`config.mk`:
```
export PLATFORM = ihp-sg13g2
export DESIGN_NAME = atpg_exhaustive_bist
export DESIGN_NICKNAME = d
export VERILOG_FILES = /design/src/rtl/atpg_exhaustive_bist.sv
export SDC_FILE = /design/constraint.sdc
export NUM_CORES = 1
export LEC_CHECK = 0
export ABC_AREA = 1
export BUFFER_PORTS_ARGS = -buffer_cell sg13g2_buf_2
export CAP_MARGIN = 10
export CORE_MARGIN = 18
export CORE_UTILIZATION = 54
export DETAILED_ROUTE_END_ITERATION = 10
export MAX_ROUTING_LAYER = Metal4
export PLACE_DENSITY = 0.82
export SLEW_MARGIN = 15
export SYNTH_ARGS = -nofsm -noshare
export SYNTH_HDL_FRONTEND = slang
export SYNTH_SLANG_ARGS = --single-unit
export TNS_END_PERCENT = 100
```
`constraint.sdc`:
```
create_clock -name clk -period 2.3 [get_ports clk]
set_clock_uncertainty 0.2 [all_clocks]
set_input_delay 0 -clock clk [delete_from_list [all_inputs] [get_ports clk]]
set_output_delay 0 -clock clk [all_outputs]
set_load 0.02 [all_outputs]
```
`src/rtl/atpg_exhaustive_bist.sv`:
```
`timescale 1ns/1ps
// atpg_exhaustive_bist
// Exhaustive-pattern BIST controller for a combinational CUT. Walks pat_out through
// 0..2^N_IN-1, samples resp_in RESP_LAT cycles after each pattern is applied, folds every
// response into a MISR and reports signature == golden_sig when the sweep completes.
//
//   state  | meaning
//   IDLE   | waiting for start; pattern/signature cleared
//   RUN    | current pattern applied (capture here when RESP_LAT=0)
//   WAIT   | waiting RESP_LAT cycles for the CUT response to settle
//   DONE   | sweep complete; pattern, signature and pass held
module atpg_exhaustive_bist #(
   parameter int                N_IN      = 15,
   parameter int                N_OUT     = 2,
   parameter int                SIG_W     = 16,
   parameter logic [SIG_W-1:0]  MISR_POLY = 16'h100B,
   parameter int                RESP_LAT  = 0
) (
   input  logic              clk,
   input  logic              rst_n,
   input  logic              start,
   input  logic              abort,
   input  logic [SIG_W-1:0]  golden_sig,
   input  logic [N_OUT-1:0]  resp_in,
   output logic [N_IN-1:0]   pat_out,
   output logic              busy,
   output logic              done,
   output logic              pass,
   output logic [SIG_W-1:0]  signature
);

   typedef enum logic [1:0] {
      S_IDLE = 2'd0,
      S_RUN  = 2'd1,
      S_WAIT = 2'd2,
      S_DONE = 2'd3
   } state_t;

   localparam logic [3:0] LAT_TC = 4'(RESP_LAT);

   state_t            r_state;
   state_t            w_state_nxt;
   logic [N_IN-1:0]   r_pat;
   logic [N_IN-1:0]   w_pat_nxt;
   logic [SIG_W-1:0]  r_sig;
   logic [SIG_W-1:0]  w_sig_nxt;
   logic [SIG_W-1:0]  w_sig_upd;
   logic [SIG_W-1:0]  w_resp_ext;
   logic [3:0]        r_lat;
   logic [3:0]        w_lat_nxt;
   logic              r_busy;
   logic              r_done;
   logic              r_pass;
   logic              w_pass_nxt;
   logic              w_capture;
   logic              w_pat_last;

   assign w_resp_ext = SIG_W'(resp_in);
   assign w_sig_upd  = {r_sig[SIG_W-2:0], 1'b0}
                     ^ (r_sig[SIG_W-1] ? MISR_POLY : '0)
                     ^ w_resp_ext;
   assign w_pat_last = &r_pat;

   // Next-state, capture/advance and pass decision.
   always_comb begin
      w_state_nxt = r_state;
      w_pat_nxt   = r_pat;
      w_sig_nxt   = r_sig;
      w_lat_nxt   = r_lat;
      w_pass_nxt  = 1'b0;
      w_capture   = 1'b0;
      case (r_state)
         S_IDLE: begin
            if (start) begin
               w_state_nxt = S_RUN;
               w_pat_nxt   = '0;
               w_sig_nxt   = '0;
               w_lat_nxt   = '0;
            end
         end
         S_RUN: begin
            if (abort) begin
               w_state_nxt = S_IDLE;
               w_pat_nxt   = '0;
               w_sig_nxt   = '0;
               w_lat_nxt   = '0;
            end else if (RESP_LAT == 0) begin
               w_capture = 1'b1;
            end else begin
               w_state_nxt = S_WAIT;
               w_lat_nxt   = 4'd1;
            end
         end
         S_WAIT: begin
            if (abort) begin
               w_state_nxt = S_IDLE;
               w_pat_nxt   = '0;
               w_sig_nxt   = '0;
               w_lat_nxt   = '0;
            end else if (r_lat == LAT_TC) begin
               w_capture = 1'b1;
            end else begin
               w_lat_nxt = r_lat + 4'd1;
            end
         end
         S_DONE: begin
            w_pass_nxt = r_pass;
            if (start) begin
               w_state_nxt = S_RUN;
               w_pat_nxt   = '0;
               w_sig_nxt   = '0;
               w_lat_nxt   = '0;
               w_pass_nxt  = 1'b0;
            end
         end
         default: begin
            w_state_nxt = S_IDLE;
         end
      endcase

      // One MISR update per pattern; the last pattern ends the sweep instead of wrapping.
      if (w_capture) begin
         w_sig_nxt = w_sig_upd;
         w_lat_nxt = '0;
         if (w_pat_last) begin
            w_state_nxt = S_DONE;
            w_pass_nxt  = (w_sig_upd == golden_sig);
         end else begin
            w_state_nxt = S_RUN;
            w_pat_nxt   = r_pat + N_IN'(1);
         end
      end
   end

   // FSM state register.
   always_ff @(posedge clk or negedge rst_n) begin
      if (!rst_n) begin
         r_state <= S_IDLE;
      end else begin
         r_state <= w_state_nxt;
      end
   end

   // Datapath and status flags, registered so outputs come straight from flops.
   always_ff @(posedge clk or negedge rst_n) begin
      if (!rst_n) begin
         r_pat  <= '0;
         r_sig  <= '0;
         r_lat  <= '0;
         r_busy <= 1'b0;
         r_done <= 1'b0;
         r_pass <= 1'b0;
      end else begin
         r_pat  <= w_pat_nxt;
         r_sig  <= w_sig_nxt;
         r_lat  <= w_lat_nxt;
         r_busy <= (w_state_nxt == S_RUN) || (w_state_nxt == S_WAIT);
         r_done <= (w_state_nxt == S_DONE);
         r_pass <= w_pass_nxt;
      end
   end

   assign pat_out   = r_pat;
   assign signature = r_sig;
   assign busy      = r_busy;
   assign done      = r_done;
   assign pass      = r_pass;

endmodule

```
# ---- Word level (Yosys, flattened, before mapping)
# Index checks and enable logic that the tools add are counted.
dict set report classes {
  reduce_logical 8
  addsub 2
  n_bitwise 2
  eq_ne 11
  mux 29
}
# cell n
set op_table {}
lappend op_table {{$mux W15} 4}
lappend op_table {{$mux W16} 3}
lappend op_table {{$pmux W16 S2} 1}
lappend op_table {{$pmux W15 S2} 1}
lappend op_table {{$mux W4} 5}
lappend op_table {{$eq A16 B16 Y1} 1}
lappend op_table {{$xor A16 B13 Y16} 1}
lappend op_table {{$xor A16 B2 Y16} 1}
lappend op_table {{$add A15 B1 Y15 const B} 1}
lappend op_table {{$reduce_and A15 Y1} 1}
lappend op_table {{$mux W13} 1}
lappend op_table {{$pmux W4 S3} 1}
lappend op_table {{$eq A2 B2 Y1 const B} 4}
lappend op_table {{$mux W2} 4}
lappend op_table {{$mux W1} 7}
lappend op_table {{$ne A3 B1 Y1 const B} 2}
lappend op_table {{$add A4 B1 Y4 const B} 1}
lappend op_table {{$eq A2 B1 Y1 const B} 2}
lappend op_table {{$logic_not A4 Y1} 1}
lappend op_table {{$ne A4 B4 Y1 const B} 1}
lappend op_table {{$pmux W2 S2} 1}
lappend op_table {{$reduce_or A2 Y1} 2}
lappend op_table {{$ne A3 B3 Y1 const B} 1}
lappend op_table {{$reduce_and A3 Y1} 1}
lappend op_table {{4 further kinds} 4}
dict set report totals {
  reg_bits 40
  elab_cells 59
  output_inout_bits 34
}

# ---- Logic depth before layout (Yosys ltp)
# Gate-level depths: netlist (run 1).
dict set report logic_depth {
  ltp_word 7
  mapped_depth 10
  ltp_nobuf 10
}

# ---- Worst setup path after synthesis (run 1)
# No wires, ideal clock.
dict set report synth_timing {
  path_type {reg-to-reg}
  from {reg r_pat[0], in the netlist pat_out[0]}
  to {reg r_pat[10], in the netlist pat_out[10]}
  t_arrival_ns 1.432
  synth_period_minus_slack_ns 1.760
  path_slack_ns 0.540
  stages_incl_launch_ff 10
  setup_ns 0.128
  path_buffers 1
  path_cell_list {dfrbpq_1 nand2_2 nor3_2 nand4_1 nor3_2 nand4_1 nor3_2 nand2_2 buf_4 a22oi_1}
}
dict set report synth_via {
  elab_chain_cells 3
}
# item line_no
set synth_rtl {}
lappend synth_rtl {{start: declaration} 43} ;# logic [N_IN-1:0] r_pat;
lappend synth_rtl {{start signal: assignment} 154} ;# r_pat <= w_pat_nxt;
lappend synth_rtl {{$add A15 B1 Y15 / $reduce_and A15 Y1 (equally long branches)} {130, 62}}
lappend synth_rtl {{$mux W15 *} 125} ;# if (w_pat_last) begin
lappend synth_rtl {{$mux W15 *} 122} ;# if (w_capture) begin
lappend synth_rtl {{named net w_pat_nxt[10]} 44} ;# logic [N_IN-1:0] w_pat_nxt;
# The timed path passes the listed nets; every way through them passes the cells marked *.
# A chain may end at the register's enable or synchronous reset.

# ---- Worst setup path in the final report (run 1)
dict set report layout_timing {
  from {reg r_pat[0], in the netlist pat_out[0]}
  to {reg r_pass, in the netlist pass}
}
dict set report layout_via {
  elab_chain_cells 3
}
# item line_no
set layout_rtl {}
lappend layout_rtl {{$reduce_and A15 Y1} 62} ;# assign w_pat_last = &r_pat;
lappend layout_rtl {{$mux W1} 125}
lappend layout_rtl {{$mux W1} 122}
lappend layout_rtl {{named net w_pass_nxt} 54} ;# logic w_pass_nxt;
lappend layout_rtl {{end signal: assignment} 159} ;# r_pass <= w_pass_nxt;
lappend layout_rtl {{end: declaration} 53} ;# logic r_pass;
# The timed path passes the listed nets, and every way through them passes these cells.

==> results of run 1 <==
-- per-layer routing --
metal   part of all wire (%)  vias up  track usage, %
Metal2                    54      882            19.5
Metal3                    44       35            11.9
Metal5                     0        -               -
Metal4                   1.5        0               0
Metal1                     -     1013               -
-- kinds of logic after synthesis --
kind of cell,synth area share [%]
flops,51.5
compound gates,12.7
simple gates,21.2
buf+inv,6.24
xor+xnor,8.39
-- state kept, by name (all words and copies together) (netlist names) --
signal	cells
r_lat	4
pat_out	15
pass	1
signature	16
r_state	2
busy	1
done	1
-- layout make-up --
class,instances,area share [%]
multi-input cells,170,34.8
inverters,33,3.89
flip-flops and latches,40,42.4
repair buffers,81,16.1
clock buffers,9,2.83
-- power groups by stage --
stage	clock network [µW]	logic, µW	registers, µW
2_1_floorplan	0	246	1260
3_3_place_gp	0	492	1210
3_5_place_dp	0	500	1210
4_1_cts	294	508	1200
5_1_grt	319	558	1210
6_report	290	504	1200
-- path summary, 6_finish.rpt --
path	start	endpoint	slack (ps)	cells past startpoint
max reg2reg	pat_out[0]$_DFF_PN0_	pass$_DFF_PN0_	170	9
max	pat_out[0]$_DFF_PN0_	pass$_DFF_PN0_	170	9
min reg2reg	r_lat[3]$_DFFE_PN0P_	r_lat[3]$_DFFE_PN0P_	90	1
max in group asynchronous	rst_n	pat_out[4]$_DFF_PN0_	1170	4
min	r_lat[3]$_DFFE_PN0P_	r_lat[3]$_DFFE_PN0P_	90	1
min in group asynchronous	rst_n	signature[14]$_DFFE_PN0P_	180	2
-- stage by stage --
stage | power, µW | hold WS (ps) | instance area (µm²) | util (%)
floorplan | 1510 | -103 | 3810 | -
global placement | 1700 | 31.4 | 4360 | 65.7
detailed placement | 1710 | 42.2 | 4360 | 65.7
CTS | 2000 | 96.6 | 4580 | 69.2
global route | 2090 | 111 | 4620 | 69.7
finish | 1990 | 93.0 | 4620 | 69.7
-- Yosys cell counts, types with 2 or more instances --
cell type,instances,share of area (%)
a21oi_1,17,4.1
a22oi_1,12,3.4
buf_1,6,1.1
dfrbpq_1,40,51
inv_1,33,4.7
nand2_1,51,9.7
nand2_2,2,0.57
nand2b_1,5,1.2
nand3_1,7,1.7
nand4_1,4,1.1
nor2_1,12,2.3
nor2b_1,4,0.95
nor3_1,4,0.95
nor3_2,3,1.3
nor4_1,2,0.57
o21ai_1,22,5.2
or2_1,2,0.48
xnor2_1,21,8.0
-- critical path: stages (launching register included) --
cell           delay (ps)
dfrbpq_1              220
nand2_2               100
nor3_2                140
nand4_1               250
nor3_2                160
nand4_1               190
nor3_2                170
nand2_1               100
o21ai_1               100
dlygate4sd3_1         390
-- what timing repair did --
item,in CTS,in global routing
hold buffers,6,0
endpoints found under the hold margin,23,0
setup endpoints to repair,0,1
setup buffers,0,5
==> results.md, run 1 <==
* Core Area at 6630 µm²
* Post-CTS Resized at 0
* Relative slew margins at 87.2%
* Max-fanout violation count at 0
* Inserted Diodes at 0
* Starting Density at 57.4%
* CP required at 2210 ps
* Antenna Nets Post-Route at 0
* Die area at 14400 µm²
* Commonest non-fill, non-tap cells in the layout: 55 x buf_2, 51 x nand2_1, 40 x dfrbpq_1
* CTS root buf: buf_4
* Storage cell area at 1960 µm²
* Overall die height at 120 µm
* DR WL Metal3 at 3.32 mm
* Wire per inst at 22.6 µm
* Peak VDD IR at 3.77 mV
* Drc violations at 0
* HPWL after DPL at 5.91 mm
* Worst-path fanout max at 4
* # nets final at 357
* Psw at 536 µW
* Port Buffers at 55
* P&R area growth vs syn at 21.4%
* Synth Register Bits at 40
* Final TNS setup at 0 ps
* CTS max path bufs at 2
* Most common cell after layout, fill and taps aside: buf_2
* Final min period at 2130 ps
* Post-synthesis sequential area ratio at 51.5%
* CTS H-tree lvls at 3
* Fillers at 319
* Final Hold Vio Count at 0
* Tap cells at 0
* Worst Tran Pin Value at 320 ps
* Vias per Instance at 5.80
* DRT iter0 DRCs at 66
* Gpl congestion at 0.671
* Crit share post-route at 92.6%
* CTS buffer count at 9
* Type of origin of the critical path: flip-flop
* Clock tree sinks at 40
* CTS tree: done
* Total iterations of the first detailed-routing run at 4
* Post-Place Cells at 313
* Routed WL at 7.51 mm
* Net Count, Synth at 272
* Netlist cell types at 21
* Ys flop type: dfrbpq_1
* Max Fclk at 0.470 GHz
* Mapped Cells at 250
* Share of layout cells above drive strength 1 at 20.7%
* Sw Share at 26.9%
* Comb pwr share at 25.3%
* Largest net degree at the start of global routing at 9
* Gr usage total at 10.6%
* Synthesized cell area at 3810 µm²
* Metal2 wire length at 4.08 mm
* Avg Inst Size Synth at 15.2 µm²
* Gr ovfl total at 0
* Max Slew Vio Count at 0
* Maxcap violations at 0
* Worst Path Arrival at 2040 ps
* Crit path kind: flip-flop to flip-flop
* RSZ-0062 raised after global routing: false
* Area of the multi-input gates at 1610 µm²
* Crit path capture type: flip-flop
* Via count at 1930
* Metal4 routed WL at 113 µm
* Worst Hold Class: flip-flop to flip-flop
* Sequential share of power at 60.2%
* Non-Filler Instances at 333
* Final setup fails at 0
* Status: finished, final reports clean
* Int Power at 1460 µW
* Die X at 120 µm
* Top Ports at 56
* First-pass GRT wire length at 12.1 mm
* Clock latency at the later pin of the worst-skew pair at 220 ps
* Clock power share at 14.5%
* PwrDens at 431 nW/µm²
* Setup ws final at 170 ps
* Initial antenna violation count at 0
* Clk slew on worst S/H paths at 40 ps
* Vias in the first global route at 1972
* Pleak at 0.151 µW
* Dpl ws at 310 ps
* Yosys warns at 1
* FP Rows at 21
Note: power is estimated with default switching activity, not from simulation.
==> inputs of run 2 (changes only) <==
--- a/config.mk
+++ b/config.mk
@@ -8,7 +8,7 @@
 export ABC_AREA = 1
 export BUFFER_PORTS_ARGS = -buffer_cell sg13g2_buf_2
 export CAP_MARGIN = 10
-export CORE_MARGIN = 18
+export CORE_MARGIN = 22
 export CORE_UTILIZATION = 54
 export DETAILED_ROUTE_END_ITERATION = 10
 export MAX_ROUTING_LAYER = Metal4
==> run 2 against run 1 <==
Compared with the run above: core utilization is 3.0 points lower; hold slack better by 8.3 ps; critical endpoint is now pat_out[4]$_DFF_PN0_; global-route usage is 1.2 points lower.
==> results.md, run 2 (synthesized netlist as in run 1, its figures left out) <==
* FP Rows at 22 (was 21)
* Crit path capture: pat_out[4]$_DFF_PN0_ (was pass$_DFF_PN0_)
* Total iterations of the first detailed-routing run at 4 (unchanged)
* Post-Place Cells at 312 (was 313)
* Comb pwr share at 25.6% (was 25.3%)
* Clock tree sinks at 40 (unchanged)
* Pleak at 0.168 µW (was 0.151 µW)
* R2R setup slack at 230 ps (was 170 ps)
* Final TNS setup at 0 ps (unchanged)
* Peak VDD IR at 2.67 mV (was 3.77 mV)
* Setup ws final at 232 ps (was 170 ps)
* Overall die height at 128 µm (was 120 µm)
* Port Buffers at 55 (unchanged)
* Dpl ws at 206 ps (was 310 ps)
* PwrDens at 431 nW/µm² (about the same)
* First-pass GRT wire length at 12.1 mm (about the same)
* Gr ovfl total at 0 (unchanged)
* Top Ports at 56 (unchanged)
* Sequential share of power at 60.1% (was 60.2%)
* CTS max path bufs at 2 (unchanged)
* Crit path kind: flip-flop to flip-flop (unchanged)
* Max-fanout violation count at 0 (unchanged)
* Crit path capture type: flip-flop (unchanged)
* Clock power share at 14.4% (was 14.5%)
* RR Endpoint: pat_out[4]$_DFF_PN0_ (was pass$_DFF_PN0_)
* Max Slew Vio Count at 0 (unchanged)
* Vias per Instance at 5.75 (was 5.80)
* Status: finished, final reports clean (unchanged)
* Worst-path fanout max at 8 (was 4)
* Worst Path Arrival at 1960 ps (was 2040 ps)
* Crit-path max cell delay at 240 ps (was 390 ps)
* Fillers at 368 (was 319)
* Int Power at 1460 µW (about the same)
* Worst Hold Class: flip-flop to flip-flop (unchanged)
* P&R area growth vs syn at 21.7% (was 21.4%)
* Vias in the first global route at 1887 (was 1972)
* Max Fclk at 0.483 GHz (was 0.470 GHz)
* Layout Utilization at 66.7% (was 69.7%)
* Most common cell after layout, fill and taps aside: buf_2 (unchanged)
* Reg2reg start: pat_out[0]$_DFF_PN0_ (unchanged)
* Commonest non-fill, non-tap cells in the layout: 56 x buf_2, 51 x nand2_1, 40 x dfrbpq_1 (was 55 x buf_2, 51 x nand2_1, 40 x dfrbpq_1)
* Maxcap violations at 0 (unchanged)
* Die area at 16400 µm² (was 14400 µm²)
* Drc violations at 0 (unchanged)
* CTS root buf: buf_4 (unchanged)
* CTS tree: done (unchanged)
* CP required at 2190 ps (was 2210 ps)
* Die X at 128 µm (was 120 µm)
* Largest net degree at the start of global routing at 9 (unchanged)
* Max reg flops at 16 (unchanged)
* Worst Tran Pin Value at 315 ps (was 320 ps)
* Via count at 1908 (was 1930)
* Tap cells at 0 (unchanged)
* RSZ-0062 raised after global routing: false (unchanged)
* WHS Path Cells at 1 (unchanged)
* R2r worst-path depth at 10 (was 9)
* Inserted Diodes at 0 (unchanged)
* Clk slew on worst S/H paths at 40 ps (about the same)
* Relative slew margins at 87.4% (was 87.2%)
* Wire per inst at 23.8 µm (was 22.6 µm)
* Share of layout cells above drive strength 1 at 21.1% (was 20.7%)
* Core Area at 6950 µm² (was 6630 µm²)
* Max stage delay cell, worst path: nand4_1 (was dlygate4sd3_1)
* # nets final at 356 (was 357)
* Critical Path, Cell by Cell: nand2_2 -> nor3_2 -> nand4_1 -> nor3_2 -> nand4_1 -> buf_2 -> nor3_2 -> nand2_2 -> buf_1 -> a22oi_1 (was nand2_2 -> nor3_2 -> nand4_1 -> nor3_2 -> nand4_1 -> nor3_2 -> nand2_1 -> o21ai_1 -> dlygate4sd3_1)
* Psw at 535 µW (was 536 µW)
* CTS buffer count at 9 (unchanged)
* Sw Share at 26.8% (was 26.9%)
* Final min period at 2070 ps (was 2130 ps)
* Antenna Nets Post-Route at 0 (unchanged)
* Initial antenna violation count at 0 (unchanged)
* Routed WL at 7.90 mm (was 7.51 mm)
* Final setup fails at 0 (unchanged)
* Gr usage total at 9.40% (was 10.6%)
* DRT iter0 DRCs at 138 (was 66)
* Starting Density at 54.8% (was 57.4%)
* Final Hold Vio Count at 0 (unchanged)
* CTS H-tree lvls at 3 (unchanged)
* Post-CTS Resized at 0 (unchanged)
* Hold Slack at 101 ps (was 93.0 ps)
* CP most frequent cell: nor3_2 (unchanged)
* Gpl congestion at 0.658 (was 0.671)
* Non-Filler Instances at 332 (was 333)
* HPWL after DPL at 6.15 mm (was 5.91 mm)
* Crit share post-route at 89.9% (was 92.6%)
* Critical Path Source: pat_out[0]$_DFF_PN0_ (unchanged)
* Type of origin of the critical path: flip-flop (unchanged)
* Clock latency at the later pin of the worst-skew pair at 220 ps (about the same)
## run 2: layout make-up
cell class / count / area [µm²] / area share (%)
Multi-Input combinational cell: 170 / 1610 / 34.7
Inverter: 33 / 180 / 3.88
Timing Repair Buffer: 80 / 755 / 16.3
Sequential cell: 40 / 1960 / 42.3
Clock buffer: 9 / 131 / 2.82
## run 2: how the worst min path moves through the flow
stage / start / endpoint
final: r_lat[3]$_DFFE_PN0P_ / r_lat[3]$_DFFE_PN0P_
after detailed placement: rst_n / pat_out[3]$_DFF_PN0_
after CTS: r_lat[3]$_DFFE_PN0P_ / r_lat[3]$_DFFE_PN0P_
after global routing: r_lat[1]$_DFFE_PN0P_ / r_lat[1]$_DFFE_PN0P_
after global placement: rst_n / pat_out[3]$_DFF_PN0_
after floorplan: rst_n / busy$_DFF_PN0_
## run 2: what timing repair did
action / 4_1_cts / 5_1_grt
endpoints found under the hold margin: 19 / 0
setup endpoints to repair: 0 / 1
hold buffers: 8 / 0
setup buffers: 0 / 3
## run 2: metal layers
layer	vias to the layer above	routed length (µm)	global-route usage, %
Metal1	1014	-	-
Metal2	850	4560	18.8
Metal3	44	3120	9.38
Metal4	0	227	0
Metal5	-	0	-
## run 2: through the flow
stage               area (µm²)  total power, µW
floorplan                 3810             1510
global placement          4350             1700
detailed placement        4350             1710
CTS                       4610             2010
global route              4630             2080
finish                    4630             2000
## run 2: power by group through the flow
stage	logic (µW)	clock network, µW	registers (µW)
final	511	287	1200
after global routing	557	318	1210
after CTS	515	294	1200
after detailed placement	499	0	1210
after global placement	491	0	1210
after floorplan	246	0	1260
## run 2: worst max-delay path: cells and delay by family, from the launching register on
family | cells | cell delay, ps
AND/OR/NAND/NOR | 7 | 1110
AO/OA/AOI/OAI | 1 | 110
flip-flops | 1 | 230
buffers and inverters | 2 | 300
==> inputs of run 3 (changes only) <==
--- a/config.mk
+++ b/config.mk
@@ -5,14 +5,13 @@
 export SDC_FILE = /design/constraint.sdc
 export NUM_CORES = 1
 export LEC_CHECK = 0
-export ABC_AREA = 1
 export BUFFER_PORTS_ARGS = -buffer_cell sg13g2_buf_2
 export CAP_MARGIN = 10
 export CORE_MARGIN = 22
-export CORE_UTILIZATION = 54
+export CORE_UTILIZATION = 55
 export DETAILED_ROUTE_END_ITERATION = 10
 export MAX_ROUTING_LAYER = Metal4
-export PLACE_DENSITY = 0.82
+export PLACE_DENSITY_LB_ADDON = 0.15
 export SLEW_MARGIN = 15
 export SYNTH_ARGS = -nofsm -noshare
 export SYNTH_HDL_FRONTEND = slang
==> run 3 against run 2 <==
Compared with the run above: core utilization up 0.70 points; via count up 0.84%; hold slack better by 23 ps; sequential cell count unchanged; register-to-register slack worse by 120 ps; largest power group unchanged; first-iteration DRC count down 48%; clock power up 2%; synthesized area up 5.9%.
==> results.md, run 3 <==
* Maxcap violations at 0 (unchanged)
* Commonest non-fill, non-tap cells in the layout: 55 x buf_2, 40 x dfrbpq_1, 24 x xnor2_1 (was 56 x buf_2, 51 x nand2_1, 40 x dfrbpq_1)
* Reg2reg start: pat_out[3]$_DFF_PN0_ (was pat_out[0]$_DFF_PN0_)
* PwrDens at 346 nW/µm² (was 431 nW/µm²)
* Final Hold Vio Count at 0 (unchanged)
* Clk slew on worst S/H paths at 40 ps (about the same)
* CTS tree: done (unchanged)
* FP Rows at 22 (unchanged)
* Inserted Diodes at 0 (unchanged)
* Worst Path Arrival at 2090 ps (was 1960 ps)
* Clock latency at the later pin of the worst-skew pair at 230 ps (was 220 ps)
* Fillers at 358 (was 368)
* Worst Hold Class: flip-flop to flip-flop (unchanged)
* Largest net degree at the start of global routing at 9 (unchanged)
* Pleak at 0.171 µW (was 0.168 µW)
* Crit share post-route at 95.0% (was 89.9%)
* Global-route Metal3 utilization at 10.5% (was 9.38%)
* Post-synthesis simple-gate area fraction at 20.3% (was 21.2%)
* CP required at 2210 ps (was 2190 ps)
* R2R setup slack at 120 ps (was 230 ps)
* Most frequent cell after synthesis: dfrbpq_1 (was nand2_1)
* Vias per Instance at 6.09 (was 5.75)
* Initial antenna violation count at 0 (unchanged)
* Netlist cell types at 31 (was 21)
* Largest family of logic cells by synthesized area: simple AND/OR/NAND/NOR gates (unchanged)
* Net Count, Synth at 260 (was 272)
* RR Endpoint: busy$_DFF_PN0_ (was pat_out[4]$_DFF_PN0_)
* Synth top area cells: dfrbpq_1 49%, xnor2_1 8.6%, o21ai_1 4.5%, a22oi_1 3.8%, nand2_1 3.2% (was dfrbpq_1 51%, nand2_1 9.7%, xnor2_1 8.0%, o21ai_1 5.2%, inv_1 4.7%)
* R2r worst-path depth at 7 (was 10)
* Die X at 130 µm (was 128 µm)
* HPWL after DPL at 6.17 mm (was 6.15 mm)
* Yosys top cell area share at 48.6% (was 51.5%)
* Pwr Total at 1660 µW (was 2000 µW)
* Post-synthesis mux area share at 1.85% (was 0%)
* Starting Density at 56.7% (was 54.8%)
* Max-fanout violation count at 0 (unchanged)
* Most common cell after layout, fill and taps aside: buf_2 (unchanged)
* CTS buffer count at 9 (unchanged)
* Avg Inst Size Synth at 16.9 µm² (was 15.2 µm²)
* RSZ-0062 raised after global routing: false (unchanged)
* Share of layout cells above drive strength 1 at 22.8% (was 21.1%)
* Wire per inst at 25.2 µm (was 23.8 µm)
* Type of origin of the critical path: flip-flop (unchanged)
* DRT iter0 DRCs at 72 (was 138)
* Vias in the first global route at 1907 (was 1887)
* Max reg flops at 16 (unchanged)
* Final min period at 2180 ps (was 2070 ps)
* Clock tree sinks at 40 (unchanged)
* Busiest grt layer: Metal2 (unchanged)
* Crit path capture: busy$_DFF_PN0_ (was pat_out[4]$_DFF_PN0_)
* Area after detailed placement at 4490 µm² (was 4350 µm²)
* Antenna Nets Post-Route at 0 (unchanged)
* Area leader, netlist: dfrbpq_1 (unchanged)
* Core Area at 7110 µm² (was 6950 µm²)
* Relative slew margins at 88.9% (was 87.4%)
* Max Fclk at 0.458 GHz (was 0.483 GHz)
* Synthesized cell area at 4030 µm² (was 3810 µm²)
* Crit path kind: flip-flop to flip-flop (unchanged)
* CTS root buf: buf_4 (unchanged)
* Post-synthesis sequential area ratio at 48.6% (was 51.5%)
* Area fraction in compound gates after synthesis at 14.2% (was 12.7%)
* Total iterations of the first detailed-routing run at 4 (unchanged)
* Peak VDD IR at 3.12 mV (was 2.67 mV)
* Max Slew Vio Count at 0 (unchanged)
* Synth cell count leaders: 40 x dfrbpq_1, 24 x xnor2_1, 20 x o21ai_1 (was 51 x nand2_1, 40 x dfrbpq_1, 33 x inv_1)
* Gr ovfl total at 0 (unchanged)
* Hold Slack at 125 ps (was 101 ps)
* Synth Register Bits at 40 (unchanged)
* # nets final at 340 (was 356)
* First-pass GRT wire length at 12.3 mm (was 12.1 mm)
* Final setup fails at 0 (unchanged)
* Worst-path fanout max at 7 (was 8)
* Crit path capture type: flip-flop (unchanged)
* Final Cell Area at 4790 µm² (was 4630 µm²)
* Status: finished, final reports clean (unchanged)
* Die area at 16800 µm² (was 16400 µm²)
* Gpl congestion at 0.656 (was 0.658)
* Metal4 global-route usage at 0% (unchanged)
* Xor and xnor area share after synthesis at 9.37% (was 8.39%)
* CTS H-tree lvls at 3 (unchanged)
* Gr usage total at 9.49% (was 9.40%)
* Critical Path Source: pat_out[3]$_DFF_PN0_ (was pat_out[0]$_DFF_PN0_)
* Metal2 usage at 17.7% (was 18.8%)
* Drc violations at 0 (unchanged)
* Tap cells at 0 (unchanged)
* Yosys warns at 1 (unchanged)
* Port Buffers at 55 (unchanged)
* Top Ports at 56 (unchanged)
* Overall die height at 130 µm (was 128 µm)
* Final TNS setup at 0 ps (unchanged)
* Ys flop type: dfrbpq_1 (unchanged)
* Mapped Cells at 238 (was 250)
* P&R area growth vs syn at 18.9% (was 21.7%)
* CTS max path bufs at 2 (unchanged)
* Routed WL at 7.98 mm (was 7.90 mm)
* Worst Tran Pin Value at 278 ps (was 315 ps)
* Via count at 1924 (was 1908)
[run 3: changes by cell type after synthesis, moves of 5 or more]
cell	delta
a21o_1	+8
a21oi_1	-5
and2_1	+6
inv_1	-15
nand2_1	-33
nor2_1	-5
nor3_1	+5
[run 3: final cells by class]
class	count	area, µm²	area share (%)
sequential	40	1960	40.9
clock buffer	9	131	2.73
multi-input combinational	171	1850	38.5
inverter	18	98.0	2.05
timing repair buffer	78	757	15.8
[run 3: how the worst min path moves through the flow]
stage                        startpoint  slack (ps)  cells after the start                  endpoint
2_1_floorplan                     rst_n        -100                      0            busy$_DFF_PN0_
3_3_place_gp                 resp_in[0]          40                      3  signature[0]$_DFFE_PN0P_
3_5_place_dp                      rst_n          50                      1      r_lat[2]$_DFFE_PN0P_
4_1_cts        signature[0]$_DFFE_PN0P_         130                      2  signature[0]$_DFFE_PN0P_
5_1_grt            r_lat[3]$_DFFE_PN0P_         160                      2      r_lat[3]$_DFFE_PN0P_
6_report       signature[3]$_DFFE_PN0P_         120                      2  signature[3]$_DFFE_PN0P_
[run 3: critical path, cell delays in order, from the launching register on]
cell and delay [ps]:
dfrbpq_1 240, nand4_1 160, or3_2 260, or3_2 270, a22oi_1 90, dlygate4sd3_1 380
a22oi_1 60, dlygate4sd3_1 400
[run 3: kinds of logic after synthesis]
logic type,Yosys count
simple gates,85
compound gates,56
flops,40
buf+inv,27
xor+xnor,26
mux,4
[run 3: timing repair]
item	CTS	global route
endpoints found under the hold margin	25	0
gates resized for setup	0	2
setup endpoints to repair	0	1
setup buffers	0	1
hold buffers	10	0
[run 3: report_power, final]
part / internal, µW / switching (µW) / total (µW)
Combinational: 132 / 182 / 314
Clock: 143 / 149 / 292
Sequential: 1010 / 39.2 / 1050
[run 3: routing by layer]
metal / up-vias / share of wire (%) / wire length, µm
Metal1: 1024 / - / -
Metal2: 876 / 53 / 4250
Metal3: 24 / 45 / 3590
Metal4: 0 / 1.7 / 137
Metal5: - / 0 / 0
[run 3: per-stage QoR]
stage / utilization (%) / instances / worst slack (ps)
after floorplan: - / 238 / 870
after global placement: 63.1 / 296 / 656
after detailed placement: 63.1 / 296 / 566
after CTS: 67.3 / 315 / 68.0
after global routing: 67.4 / 316 / 10.3
final: 67.4 / 316 / 116
